**config.mk**
```make
export PLATFORM = ihp-sg13g2
export DESIGN_NAME = usb_tx_serializer
export DESIGN_NICKNAME = d
export VERILOG_FILES = /design/src/rtl/usb_tx_pkg.sv /design/src/rtl/usb_tx_nrzi.sv /design/src/rtl/usb_tx_serializer.sv
export SDC_FILE = /design/constraint.sdc
export NUM_CORES = 1
export LEC_CHECK = 0
export BUFFER_PORTS_ARGS = -buffer_cell sg13g2_buf_4
export CAP_MARGIN = 5
export CORE_UTILIZATION = 45
export CTS_CLUSTER_DIAMETER = 40
export DETAILED_ROUTE_END_ITERATION = 16
export PLACE_DENSITY = 0.66
export SYNTH_ARGS = -nofsm -noshare
export SYNTH_HDL_FRONTEND = slang
export SYNTH_SLANG_ARGS = --single-unit
```
**constraint.sdc**
```tcl
create_clock -name clk -period 2.6 [get_ports clk]
set_input_delay 0.13 -clock clk [delete_from_list [all_inputs] [get_ports clk]]
set_output_delay 0.13 -clock clk [all_outputs]
set_load 0.02 [all_outputs]
```
**src/rtl/usb_tx_pkg.sv**
```systemverilog
// rtl/usb_tx_pkg.sv - shared types and constants for the USB full-speed transmit path
package usb_tx_pkg;

  typedef enum logic [2:0] {
    IDLE    = 3'd0,
    SYNC    = 3'd1,
    DATA    = 3'd2,
    EOP_SE0 = 3'd3,
    EOP_J   = 3'd4
  } tx_state_e;

  localparam logic [7:0] SYNC_PATTERN = 8'h80;
  localparam int         STUFF_LIMIT  = 6;
  localparam int         EOP_SE0_BITS = 2;

endpackage

```
**src/rtl/usb_tx_nrzi.sv**
```systemverilog
// rtl/usb_tx_nrzi.sv - NRZI line encoder with bit stuffing and SE0/J overrides
module usb_tx_nrzi
  import usb_tx_pkg::*;
(
  input  logic clk,
  input  logic n_rst,
  input  logic stb_i,    // load the next bit-time onto the line
  input  logic bit_i,    // data bit for that bit-time (ignored when stalling)
  input  logic se0_i,    // drive SE0 instead of a data bit
  input  logic idle_i,   // drive J and restart NRZI from J
  output logic dp_o,
  output logic dm_o,
  output logic stall_o   // the next bit-time is a stuffed 0, hold the data bit
);

  logic       level_q, level_d;  // 1 = J, 0 = K
  logic [2:0] ones_q, ones_d;
  logic       dp_q, dp_d, dm_q, dm_d;

  assign stall_o = (ones_q == 3'(STUFF_LIMIT));
  assign dp_o    = dp_q;
  assign dm_o    = dm_q;

  // Next line state: SE0/J overrides leave the ones run alone, stuffed or 0 bits toggle
  always_comb begin
    level_d = level_q;
    ones_d  = ones_q;
    dp_d    = dp_q;
    dm_d    = dm_q;
    if (stb_i) begin
      if (se0_i) begin
        level_d = 1'b1;
        dp_d    = 1'b0;
        dm_d    = 1'b0;
      end else if (idle_i) begin
        level_d = 1'b1;
        dp_d    = 1'b1;
        dm_d    = 1'b0;
      end else begin
        if (stall_o || !bit_i) begin
          level_d = ~level_q;
          ones_d  = 3'd0;
        end else begin
          ones_d  = ones_q + 3'd1;
        end
        dp_d = level_d;
        dm_d = ~level_d;
      end
    end
  end

  // Line and run-length registers
  always_ff @(posedge clk or negedge n_rst) begin
    if (!n_rst) begin
      level_q <= 1'b1;
      ones_q  <= 3'd0;
      dp_q    <= 1'b1;
      dm_q    <= 1'b0;
    end else begin
      level_q <= level_d;
      ones_q  <= ones_d;
      dp_q    <= dp_d;
      dm_q    <= dm_d;
    end
  end

endmodule

```
**src/rtl/usb_tx_serializer.sv**
```systemverilog
// rtl/usb_tx_serializer.sv - USB full-speed packet serializer: SYNC, payload bytes, EOP
module usb_tx_serializer
  import usb_tx_pkg::*;
#(
  parameter int CLKS_PER_BIT = 4
) (
  input  logic       clk,
  input  logic       n_rst,
  input  logic       tx_start,
  input  logic [7:0] tx_data,
  input  logic       tx_data_valid,
  input  logic       tx_last,
  output logic       tx_data_ready,
  output logic       dp_out,
  output logic       dm_out,
  output logic       tx_oe,
  output logic       tx_busy,
  output logic       tx_done,
  output logic       tx_err
);

  localparam int              CNT_W    = (CLKS_PER_BIT > 1) ? $clog2(CLKS_PER_BIT) : 1;
  localparam logic [CNT_W-1:0] CNT_MAX = CNT_W'(CLKS_PER_BIT - 1);
  localparam logic [2:0]      LAST_BIT = 3'd7;
  localparam logic [2:0]      SE0_LAST = 3'(EOP_SE0_BITS - 1);

  tx_state_e        state_q, state_d;
  logic [CNT_W-1:0] cnt_q;
  logic [2:0]       bitcnt_q, bitcnt_d;  // bit index in SYNC/DATA, bit-time count in EOP_SE0
  logic [7:0]       shift_q, shift_d;
  logic             last_q, last_d;
  logic             ready_q, ready_d;
  logic             err_q, err_d;
  logic             done_q, done_d;
  logic             oe_q, busy_q;

  logic             bit_stb;
  logic             stall;
  logic             byte_end;
  logic             can_capture;
  logic             nrzi_stb, nrzi_bit, nrzi_se0, nrzi_idle;

  assign bit_stb     = (state_q != IDLE) && (cnt_q == CNT_MAX);
  // A stuffed bit after bit 7 postpones the capture point by one bit-time
  assign byte_end    = bit_stb && !stall && (bitcnt_q == LAST_BIT);
  assign can_capture = tx_data_valid && !last_q;

  assign tx_data_ready = ready_q;
  assign tx_oe         = oe_q;
  assign tx_busy       = busy_q;
  assign tx_done       = done_q;
  assign tx_err        = err_q;

  usb_tx_nrzi u_nrzi (
    .clk     (clk),
    .n_rst   (n_rst),
    .stb_i   (nrzi_stb),
    .bit_i   (nrzi_bit),
    .se0_i   (nrzi_se0),
    .idle_i  (nrzi_idle),
    .dp_o    (dp_out),
    .dm_o    (dm_out),
    .stall_o (stall)
  );

  // Bit timer: held at 0 in IDLE so the first SYNC bit gets a full bit-time
  always_ff @(posedge clk or negedge n_rst) begin
    if (!n_rst) begin
      cnt_q <= '0;
    end else if (state_q == IDLE || cnt_q == CNT_MAX) begin
      cnt_q <= '0;
    end else begin
      cnt_q <= cnt_q + 1'b1;
    end
  end

  // State, datapath and registered outputs
  always_ff @(posedge clk or negedge n_rst) begin
    if (!n_rst) begin
      state_q  <= IDLE;
      bitcnt_q <= 3'd0;
      shift_q  <= 8'd0;
      last_q   <= 1'b0;
      ready_q  <= 1'b0;
      err_q    <= 1'b0;
      done_q   <= 1'b0;
      oe_q     <= 1'b0;
      busy_q   <= 1'b0;
    end else begin
      state_q  <= state_d;
      bitcnt_q <= bitcnt_d;
      shift_q  <= shift_d;
      last_q   <= last_d;
      ready_q  <= ready_d;
      err_q    <= err_d;
      done_q   <= done_d;
      oe_q     <= (state_d != IDLE);
      busy_q   <= (state_d != IDLE);
    end
  end

  // Next-state: transitions only on a bit strobe, except the start request
  always_comb begin
    state_d = state_q;
    case (state_q)
      IDLE:       if (tx_start) state_d = SYNC;
      SYNC, DATA: if (byte_end) state_d = can_capture ? DATA : EOP_SE0;
      EOP_SE0:    if (bit_stb && bitcnt_q == SE0_LAST) state_d = EOP_J;
      EOP_J:      if (bit_stb) state_d = IDLE;
      default:    state_d = IDLE;
    endcase
  end

  // Per-bit-time actions: choose what the encoder sends next, capture bytes, pulse flags
  always_comb begin
    bitcnt_d  = bitcnt_q;
    shift_d   = shift_q;
    last_d    = last_q;
    ready_d   = 1'b0;
    err_d     = 1'b0;
    done_d    = 1'b0;
    nrzi_stb  = 1'b0;
    nrzi_bit  = 1'b0;
    nrzi_se0  = 1'b0;
    nrzi_idle = 1'b0;
    case (state_q)
      IDLE: begin
        if (tx_start) begin
          nrzi_stb = 1'b1;
          nrzi_bit = SYNC_PATTERN[0];
          shift_d  = {1'b0, SYNC_PATTERN[7:1]};
          bitcnt_d = 3'd0;
          last_d   = 1'b0;
        end
      end
      SYNC, DATA: begin
        if (bit_stb) begin
          nrzi_stb = 1'b1;
          if (!stall) begin
            if (bitcnt_q != LAST_BIT) begin
              nrzi_bit = shift_q[0];
              shift_d  = {1'b0, shift_q[7:1]};
              bitcnt_d = bitcnt_q + 3'd1;
            end else if (can_capture) begin
              nrzi_bit = tx_data[0];
              shift_d  = {1'b0, tx_data[7:1]};
              last_d   = tx_last;
              bitcnt_d = 3'd0;
              ready_d  = 1'b1;
            end else begin
              nrzi_se0 = 1'b1;
              bitcnt_d = 3'd0;
              err_d    = !last_q;
            end
          end
        end
      end
      EOP_SE0: begin
        if (bit_stb) begin
          nrzi_stb = 1'b1;
          if (bitcnt_q == SE0_LAST) begin
            nrzi_idle = 1'b1;
            bitcnt_d  = 3'd0;
          end else begin
            nrzi_se0 = 1'b1;
            bitcnt_d = bitcnt_q + 3'd1;
          end
        end
      end
      EOP_J: begin
        if (bit_stb) begin
          nrzi_stb  = 1'b1;
          nrzi_idle = 1'b1;
          done_d    = 1'b1;
        end
      end
      default: ;
    endcase
  end

endmodule

```
Word-level counts from Yosys, hierarchy flattened
Index checks and enable logic that the tools add are counted.

Bits in registers: 27. Input port bits: 13. Output and inout bits: 7. Logic and storage cells: 122.

$add $sub $neg: 3. Equality and inequality tests: 16. Multiplexer cells: 65. Bitwise gates (word level): 4. Reductions and logical operators: 21.

Operators by type and width (count): 2-to-1 mux 1 bit (41); 2-to-1 mux 8 bit (5); 2-to-1 mux 3 bit (11); case mux 8 bit (2 select lines) (1); != test 2 bit, second input constant (6); case mux 3 bit (4 select lines) (1); AND reduction 5 bit (2); equality test 3 bit, second input constant (3); case mux 3 bit (3 select lines) (1); nonzero test 3 bit (3); case mux 1 bit (2 select lines) (4); adder 3 x 1 -> 3 bit, second input constant (2); equality test 3 x 1 -> 1 bit, second input constant (2); equality test 3 x 2 -> 1 bit, second input constant (2); != test 3 bit, second input constant (2); AND reduction 6 bit (1); logical AND 1 bit (5); NOT 1 bit (4); OR reduction 4 bit (1); logical NOT 1 bit (3); logical NOT 3 bit (1); AND reduction 3 bit (1); adder 2 x 1 -> 2 bit, second input constant (1); equality test 2 bit, second input constant (1); 4 further kinds (5).

Depth between registers and ports, before layout
Gate-level depths: netlist (run 1).

Depth in word-level cells: 16. Gate-level depth with buffers: 7. Gate-level depth less buffers: 5.

Hierarchy
Synthesis (run 1) repeated with hierarchy kept, for this count alone.

Cell total of the unflattened synthesis: 164. Area, all modules: 2627.1 µm².

Modules (own cells, without submodules): usb_tx_serializer (times used 1, cells an instance 125, area each 2059.2 µm², sequential area each 979.8 µm²); usb_tx_nrzi (times used 1, cells an instance 39, area each 567.9 µm², sequential area each 293.9 µm²).

Worst setup path after synthesis (run 1)
Ideal clock, no wire load.

Path type: register to register. From: reg state_q[0]. To: reg bitcnt_q[2]. Setup time: 0.129 ns. Arrival: 1.005 ns. Slack: 1.466 ns. Stages on the path, launching flop included: 7. Buffers on the path: 1. Clock period less this slack: 1.134 ns. Cell sequence: dfrbpq_1 buf_16 nor2_2 nand2_2 a221oi_1 nand4_1 o21ai_1.

Longest elaborated chain between the ends: 4. Elaborated cells between the ends (all ways): 14. Classes of those cells: eq/ne: 7; mux: 1; reduce/logical: 6.

RTL lines: from (decl) (RTL line usb_tx_serializer.sv:27) `tx_state_e state_q, state_d;`; from (signal assigned) (RTL line usb_tx_serializer.sv:90) `state_q <= state_d;`; equality test 3 x 1 -> 1 bit (tied with other cells) (RTL line usb_tx_serializer.sv:126) `case (state_q)`; OR reduction 2 bit or logical AND 1 bit (tied branches) (RTL line usb_tx_serializer.sv:126, usb_tx_serializer.sv:43); != test 2 bit (no source line) or nonzero test 3 bit (tied branches); AND reduction 5 bit (no source line); to (signal assigned) (RTL line usb_tx_serializer.sv:91) `bitcnt_q <= bitcnt_d;`; to (decl) (RTL line usb_tx_serializer.sv:29) `logic [2:0] bitcnt_q, bitcnt_d;`.

Several ways; a longest one is shown, not always the timed one. A chain may end at the register's enable or synchronous reset.

Final worst setup path (run 1)
From: reg state_q[0]. To: reg shift_q[5].

Longest elaborated chain between the ends: 4. Elaborated cells between the ends (all ways): 13. Classes of those cells: eq/ne: 6; mux: 1; reduce/logical: 6.

RTL lines: equality test 3 x 1 -> 1 bit (tied with other cells) (RTL line usb_tx_serializer.sv:126); OR reduction 2 bit or logical AND 1 bit (tied branches) (RTL line usb_tx_serializer.sv:126, usb_tx_serializer.sv:43); != test 3 bit (no source line) (tied with other cells); AND reduction 5 bit (no source line); to (signal assigned) (RTL line usb_tx_serializer.sv:92) `shift_q <= shift_d;`; to (decl) (RTL line usb_tx_serializer.sv:30) `logic [7:0] shift_q, shift_d;`.

Several ways; a longest one is shown, not always the timed one.

==> run_results.csv, run 1 <==
group,metric,value,unit
status,outcome,"finished, final reports clean",
timing,tns,0,ns
worst_hold_path,hold_path.class,"primary input to flip-flop",
pwr,ir_worst_vdd,0.002906,V
clocking,clkTransAtPathRegs,0.05,ns
logic_synthesis,netlist_top_cells_count,"26 x dfrbpq_1, 21 x nand2_1, 16 x a21oi_1",
timing,skew,0.007258,ns
worst_setup_path,critPathLaunchType,"flip-flop",
logic_synthesis,synth-seq-cells,26,
detailed_routing,via_count,1191,
die,initial_core_util,46.29,%
timing,slew_headroom,80.64,%
logic_synthesis,synth.distinct_cells,29,
die,die_height,112.0,um
detailed_routing,antenna_left,0,
placement,port-buffer-count,19,
clocking,cts_hold_buf,0,
logic_synthesis,syn_inst,161,
cells_and_area,final_util,51.26,%
worst_setup_path,crit_arrival,1.48,ns
timing,fin_crit,1.398,ns
detailed_routing,drt_iter0_drc,79,
pwr,p_leak,188.6,nW
clocking,post-cts-setup-buffer-count,0,
clocking,htree_num_levels,2,
timing,timing.fmax,0.7155,GHz
logic_synthesis,yosysMostFrequentCell,"dfrbpq_1",
clocking,clock_latency,0.20,ns
global_route,grt_pass1_vias,1228,
die,core,5770,um2
timing,finalHoldViolations,0,
logic_synthesis,syn_area,2671,um2
die,num_rows,20,
detailed_routing,drt-metal2-wl,2564,um
logic_synthesis,synth_warnings,1,
worst_setup_path,reg2reg_slack,1.20,ns
flow_run,maxCapViolCount,0,
timing,post-route-period-util,53.76,%
detailed_routing,wl_metal4,138,um
placement,place_ws,1.223,ns
logic_synthesis,postSynthAreaPerCell,16.59,um2
clocking,numCtsBuffers,5,
detailed_routing,firstDrtPassIters,4,
logic_synthesis,yosysSeqAreaShare,47.69,%
global_route,grt.total_usage,5.721,%
global_route,grt_pass1_wl,7855,um
placement,dp_hpwl,3475,um
clocking,cts_buffer_depth,2,
clocking,cts-root-buf,"buf_4",
cells_and_area,fin_nets,198,
timing,postLayoutSetupSlackWorst,1.202,ns
pwr,power_density,410.1,nW/um2
detailed_routing,post_drt_via_cell_ratio,6.438,
die,nWellTaps,0,
placement,routabilityCongestion,0.4671,
worst_setup_path,worstPathRequired,2.68,ns
worst_hold_path,holdPathStages,2,
detailed_routing,wl_per_cell,24.95,um
cells_and_area,num-fill-cells,342,
detailed_routing,drc,0,
logic_synthesis,synth_nets,174,
global_route,grt_max_degree,9,
logic_synthesis,synth_area_leader_cell,"dfrbpq_1",
logic_synthesis,synth_area_leaders,"dfrbpq_1 48%, mux2_1 7.5%, nand2_1 5.7%",
timing,setup_viol,0,
worst_setup_path,reg2reg_depth,5,
detailed_routing,drt-total-wl,4616,um
cells_and_area,drive_above_1_share,15.68,%
clocking,cts_tree,"done",
worst_setup_path,regToRegEndpoint,"shift_q[5]$_DFFE_PN0P_",
timing,report.final.slew_viol_count,0,
worst_setup_path,crit_type,"flip-flop to flip-flop",
timing,rsz0062_at_grt,"false",
global_route,antenna_found_initial,0,
timing,drv_fanout,0,
detailed_routing,metal3WireLength,1913,um
worst_setup_path,cp-startpoint,"state_q[0]$_DFF_PN0_",
worst_setup_path,worstPathMaxFanout,8,
clocking,clock_sinks,26,
clocking,cts.repair.resized,0,
cells_and_area,diodes,0,
worst_setup_path,crit_end,"shift_q[5]$_DFFE_PN0P_",
worst_setup_path,r2r-start,"state_q[0]$_DFF_PN0_",
die,io_pins,20,
worst_setup_path,crit_path_end_kind,"flip-flop",
logic_synthesis,synth_top_area_share,47.69,%
die,fp.dieW,112.0,um
logic_synthesis,synth_ff_type,"dfrbpq_1",
global_route,grt-ovfl-total,0,
cells_and_area,syn_to_final_growth,10.73,%
die,die_area,12550,um2
timing,worst_slew_pin_slew,0.4855,ns
per-layer routing:
| layer | global-route usage [%] | share of wire, % |
|---|---|---|
| Metal4 | 0 | 3.0 |
| Metal3 | 8.297 | 41 |
| Metal2 | 15.51 | 56 |
| Metal5 | 0 | 0 |
flip-flops by register name, summed over array words and instances, names as in the netlist, 2 cells and up:
| register | count |
|---|---|
| shift_q | 7 |
| state_q | 3 |
| cnt_q | 2 |
| u_nrzi.ones_q | 3 |
| bitcnt_q | 3 |
metrics by stage:
step	instance area, um2	std cells	power, mW	hold WS, ns
6_report	2957	185	1.213	0.08532
3_5_place_dp	2874	178	1.063	0.2808
2_1_floorplan	2671	161	0.9840	0.1881
4_1_cts	2957	185	1.223	0.07848
5_1_grt	2957	185	1.285	0.07293
3_3_place_gp	2874	178	1.051	0.2781
area by class of cell:
type,instances,area (um2),area share [%]
clock inverters,2,10.89,0.3681
inverters,7,38.10,1.288
repair buffers,26,326.6,11.04
clock buffers,5,72.58,2.454
flip-flops and latches,26,1274,43.07
multi-input cells,119,1236,41.78
power breakdown:
part / switching (mW) / total [mW] / internal, mW
logic: 0.181 / 0.341 / 0.159
clock network: 0.0859 / 0.159 / 0.0734
registers: 0.0420 / 0.713 / 0.671
worst max-delay path: stages, from the launching register on:
cell and delay, ns:
dfrbpq_1 0.22, buf_1 0.17, xor2_1 0.24, a22oi_1 0.12, nor3_2 0.31, mux2_1 0.23
worst min path at each step:
stage                       startpoint  slack [ns]          endpoint
floorplan                tx_data_valid        0.19  tx_err$_DFF_PN0_
CTS                      tx_data_valid        0.08  tx_err$_DFF_PN0_
global route             tx_data_valid        0.07  tx_err$_DFF_PN0_
global placement    last_q$_DFFE_PN0P_        0.28  tx_err$_DFF_PN0_
finish                   tx_data_valid        0.09  tx_err$_DFF_PN0_
detailed placement  last_q$_DFFE_PN0P_        0.28  tx_err$_DFF_PN0_
cells in the final DEF (no fill, tap or decap), types with 4 or more instances in the layout:
master	n
o21ai_1	11
a21oi_1	16
nand3b_1	4
nor2_1	7
a22oi_1	5
buf_4	24
nand2_1	21
nand3_1	5
a21o_1	8
nand2b_1	6
nand4_1	4
dfrbpq_1	26
buf_1	7
mux2_1	11
inv_1	9
logic make-up after synthesis:
kind of cell | count (synthesis) | share of synthesized area [%]
compound gates | 41 | 15.55
mux | 11 | 7.473
flops | 26 | 47.69
simple gates | 64 | 21.60
buf+inv | 16 | 6.047
xor+xnor | 3 | 1.631
Note: power is estimated with default switching activity, not from simulation.
==> inputs of run 2 (changes only) <==
--- a/config.mk
+++ b/config.mk
@@ -10,7 +10,7 @@
 export CORE_UTILIZATION = 45
 export CTS_CLUSTER_DIAMETER = 40
 export DETAILED_ROUTE_END_ITERATION = 16
-export PLACE_DENSITY = 0.66
+export PLACE_DENSITY = 0.68
 export SYNTH_ARGS = -nofsm -noshare
 export SYNTH_HDL_FRONTEND = slang
 export SYNTH_SLANG_ARGS = --single-unit
==> constraint.sdc (replaced) <==
create_clock -name clk -period 1.2 [get_ports clk]
set_input_delay 0.06 -clock clk [delete_from_list [all_inputs] [get_ports clk]]
set_output_delay 0.06 -clock clk [all_outputs]
set_load 0.02 [all_outputs]
==> run 2 against run 1 <==
  * Setup slack got worse by 1.1 ns
  * Wire length increased by 2.3%
  * Maximum frequency increased by 24%
  * Sequential share of layout area decreased by 2.1 points
  * Non-clock buffer count increased by 14
  * Final cell count increased by 7.6%
  * Global-route usage decreased by 0.25 points
  * Sequential power increased by 120%
  * Critical path type unchanged
  * Critical endpoint is now u_nrzi.dp_o$_DFFE_PN1P_
  * Largest power group unchanged
==> run_results.csv, run 2 (synthesized netlist as in run 1, its figures left out) <==
group,metric,value,unit
clocking,clock_latency,0.20,ns
timing,timing.fmax,0.8849,GHz
timing,drv_fanout,0,
cells_and_area,finish.instance_area,3121,um2
worst_setup_path,r2r-start,"state_q[1]$_DFF_PN0_",
worst_setup_path,crit_path_end_kind,"flip-flop",
die,num_rows,20,
cells_and_area,mostFrequentLayoutCell,"buf_4",
die,die_height,112.0,um
worst_setup_path,reg2reg_slack,0.07,ns
placement,routabilityCongestion,0.4546,
timing,setup_viol,0,
worst_setup_path,slowest_delay,0.24,ns
timing,worst_slew_pin_slew,0.2297,ns
die,initial_core_util,46.29,%
clocking,clock_sinks,26,
pwr,power_density,876.2,nW/um2
clocking,cts_buffer_depth,2,
global_route,grt_max_degree,9,
detailed_routing,wl_metal4,192,um
worst_setup_path,crit_type,"flip-flop to flip-flop",
worst_hold_path,holdPathStages,2,
die,core,5770,um2
worst_setup_path,path_cells,"xor2_1 -> nand4_1 -> or2_1 -> xnor2_1 -> o21ai_1",
placement,dpl-instance-area,2961,um2
detailed_routing,drt-total-wl,4722,um
detailed_routing,post_drt_via_cell_ratio,6.427,
detailed_routing,wl_per_cell,23.73,um
global_route,grt.total_usage,5.471,%
cells_and_area,top_register,"shift_q",
clocking,cts-root-buf,"buf_4",
worst_setup_path,crit_arrival,1.20,ns
placement,port-buffer-count,19,
cells_and_area,most-common-layout-cells,"27 x buf_4, 24 x dfrbpq_1, 21 x nand2_1",
detailed_routing,metal3WireLength,1996,um
worst_hold_path,hold_end,"tx_err$_DFF_PN0_",
worst_setup_path,critPathLaunchType,"flip-flop",
placement,place_ws,-0.04866,ns
timing,slew_headroom,90.84,%
detailed_routing,drc,0,
die,nWellTaps,0,
pwr,ir_worst_vdd,0.005884,V
status,outcome,"finished, final reports clean",
detailed_routing,drt-metal2-wl,2528,um
cells_and_area,fin_nets,212,
worst_setup_path,regToRegEndpoint,"u_nrzi.dp_o$_DFFE_PN1P_",
worst_setup_path,crit_slowest_cell,"xor2_1",
cells_and_area,final_cells,199,
timing,tns,0,ns
global_route,grt_pass1_vias,1287,
detailed_routing,top_layer_used,"Metal5",
clocking,htree_num_levels,2,
die,die_area,12550,um2
cells_and_area,diodes,0,
clocking,numCtsBuffers,5,
timing,post-route-period-util,94.17,%
timing,postLayoutSetupSlackWorst,0.06991,ns
clocking,cts_tree,"done",
worst_setup_path,worstPathMaxFanout,5,
detailed_routing,firstDrtPassIters,4,
timing,finalHoldViolations,0,
detailed_routing,via_count,1279,
pwr,total_power,2.734,mW
timing,fin_crit,1.130,ns
flow_run,maxCapViolCount,0,
pwr,p_leak,182.1,nW
timing,report.final.slew_viol_count,0,
worst_setup_path,path_delay_family,"simple AND/OR/NAND/NOR gates",
global_route,grt_pass1_wl,7675,um
worst_setup_path,reg2reg_depth,5,
cells_and_area,final_util,54.09,%
timing,holdWs,0.01511,ns
cells_and_area,largest_reg_flops,7,
worst_hold_path,hold_path.class,"primary input to flip-flop",
detailed_routing,antenna_left,0,
clocking,clkTransAtPathRegs,0.05,ns
worst_setup_path,worst-path-stages,5,
placement,dp_hpwl,3625,um
global_route,antenna_found_initial,0,
die,io_pins,20,
cells_and_area,syn_to_final_growth,16.85,%
worst_hold_path,min_from,"tx_data_valid",
global_route,grt-ovfl-total,0,
placement,dpl.cell_count,189,
worst_setup_path,cp_num_buf_inv,0,
cells_and_area,drive_above_1_share,20.60,%
worst_setup_path,worstPathRequired,1.27,ns
die,fp.dieW,112.0,um
detailed_routing,drt_iter0_drc,69,
timing,skew,0.007261,ns
run 2: final cells by class:
type	count	area (um2)
inverters	7	38.10
multi-input cells	119	1252
repair buffers	40	469.9
clock inverters	2	10.89
flip-flops and latches	26	1277
clock buffers	5	72.58
fillers	329	2649
run 2: how the worst max path moves through the flow:
stage / start / to / slack, ns
after floorplan: state_q[0]$_DFF_PN0_ / bitcnt_q[2]$_DFFE_PN0P_ / 0.07
after global placement: state_q[0]$_DFF_PN0_ / u_nrzi.ones_q[0]$_DFFE_PN0P_ / 0.01
after detailed placement: state_q[0]$_DFF_PN0_ / u_nrzi.ones_q[2]$_DFFE_PN0P_ / -0.05
after CTS: state_q[0]$_DFF_PN0_ / u_nrzi.ones_q[2]$_DFFE_PN0P_ / 0.01
after global routing: u_nrzi.ones_q[1]$_DFFE_PN0P_ / state_q[0]$_DFF_PN0_ / -0.007
final: state_q[1]$_DFF_PN0_ / u_nrzi.dp_o$_DFFE_PN1P_ / 0.07
run 2: where the power goes:
part           total, mW  internal [mW]  switching (mW)
registers           1.55           1.46          0.0964
clock network      0.344          0.159           0.185
logic              0.837          0.418           0.419
total               2.73           2.03           0.700
run 2: repair_timing:
action                                 in CTS  in global routing
gates resized for setup                     4                  6
endpoints found under the hold margin       0                  0
pin swaps                                   1                  4
setup endpoints to repair                   5                 11
hold buffers                                0                  0
setup buffers                               1                  2
run 2: worst register-to-register path, stage delays in order, from the launching register on:
cell and delay (ns):
dfrbpq_2 0.22, xor2_1 0.24, nand4_1 0.18, or2_1 0.18, xnor2_1 0.11, o21ai_1 0.08
run 2: metal layers:
layer	vias up	track usage, %
Metal1	654	-
Metal3	42	8.384
Metal5	-	0
Metal4	2	0
Metal2	581	14.24
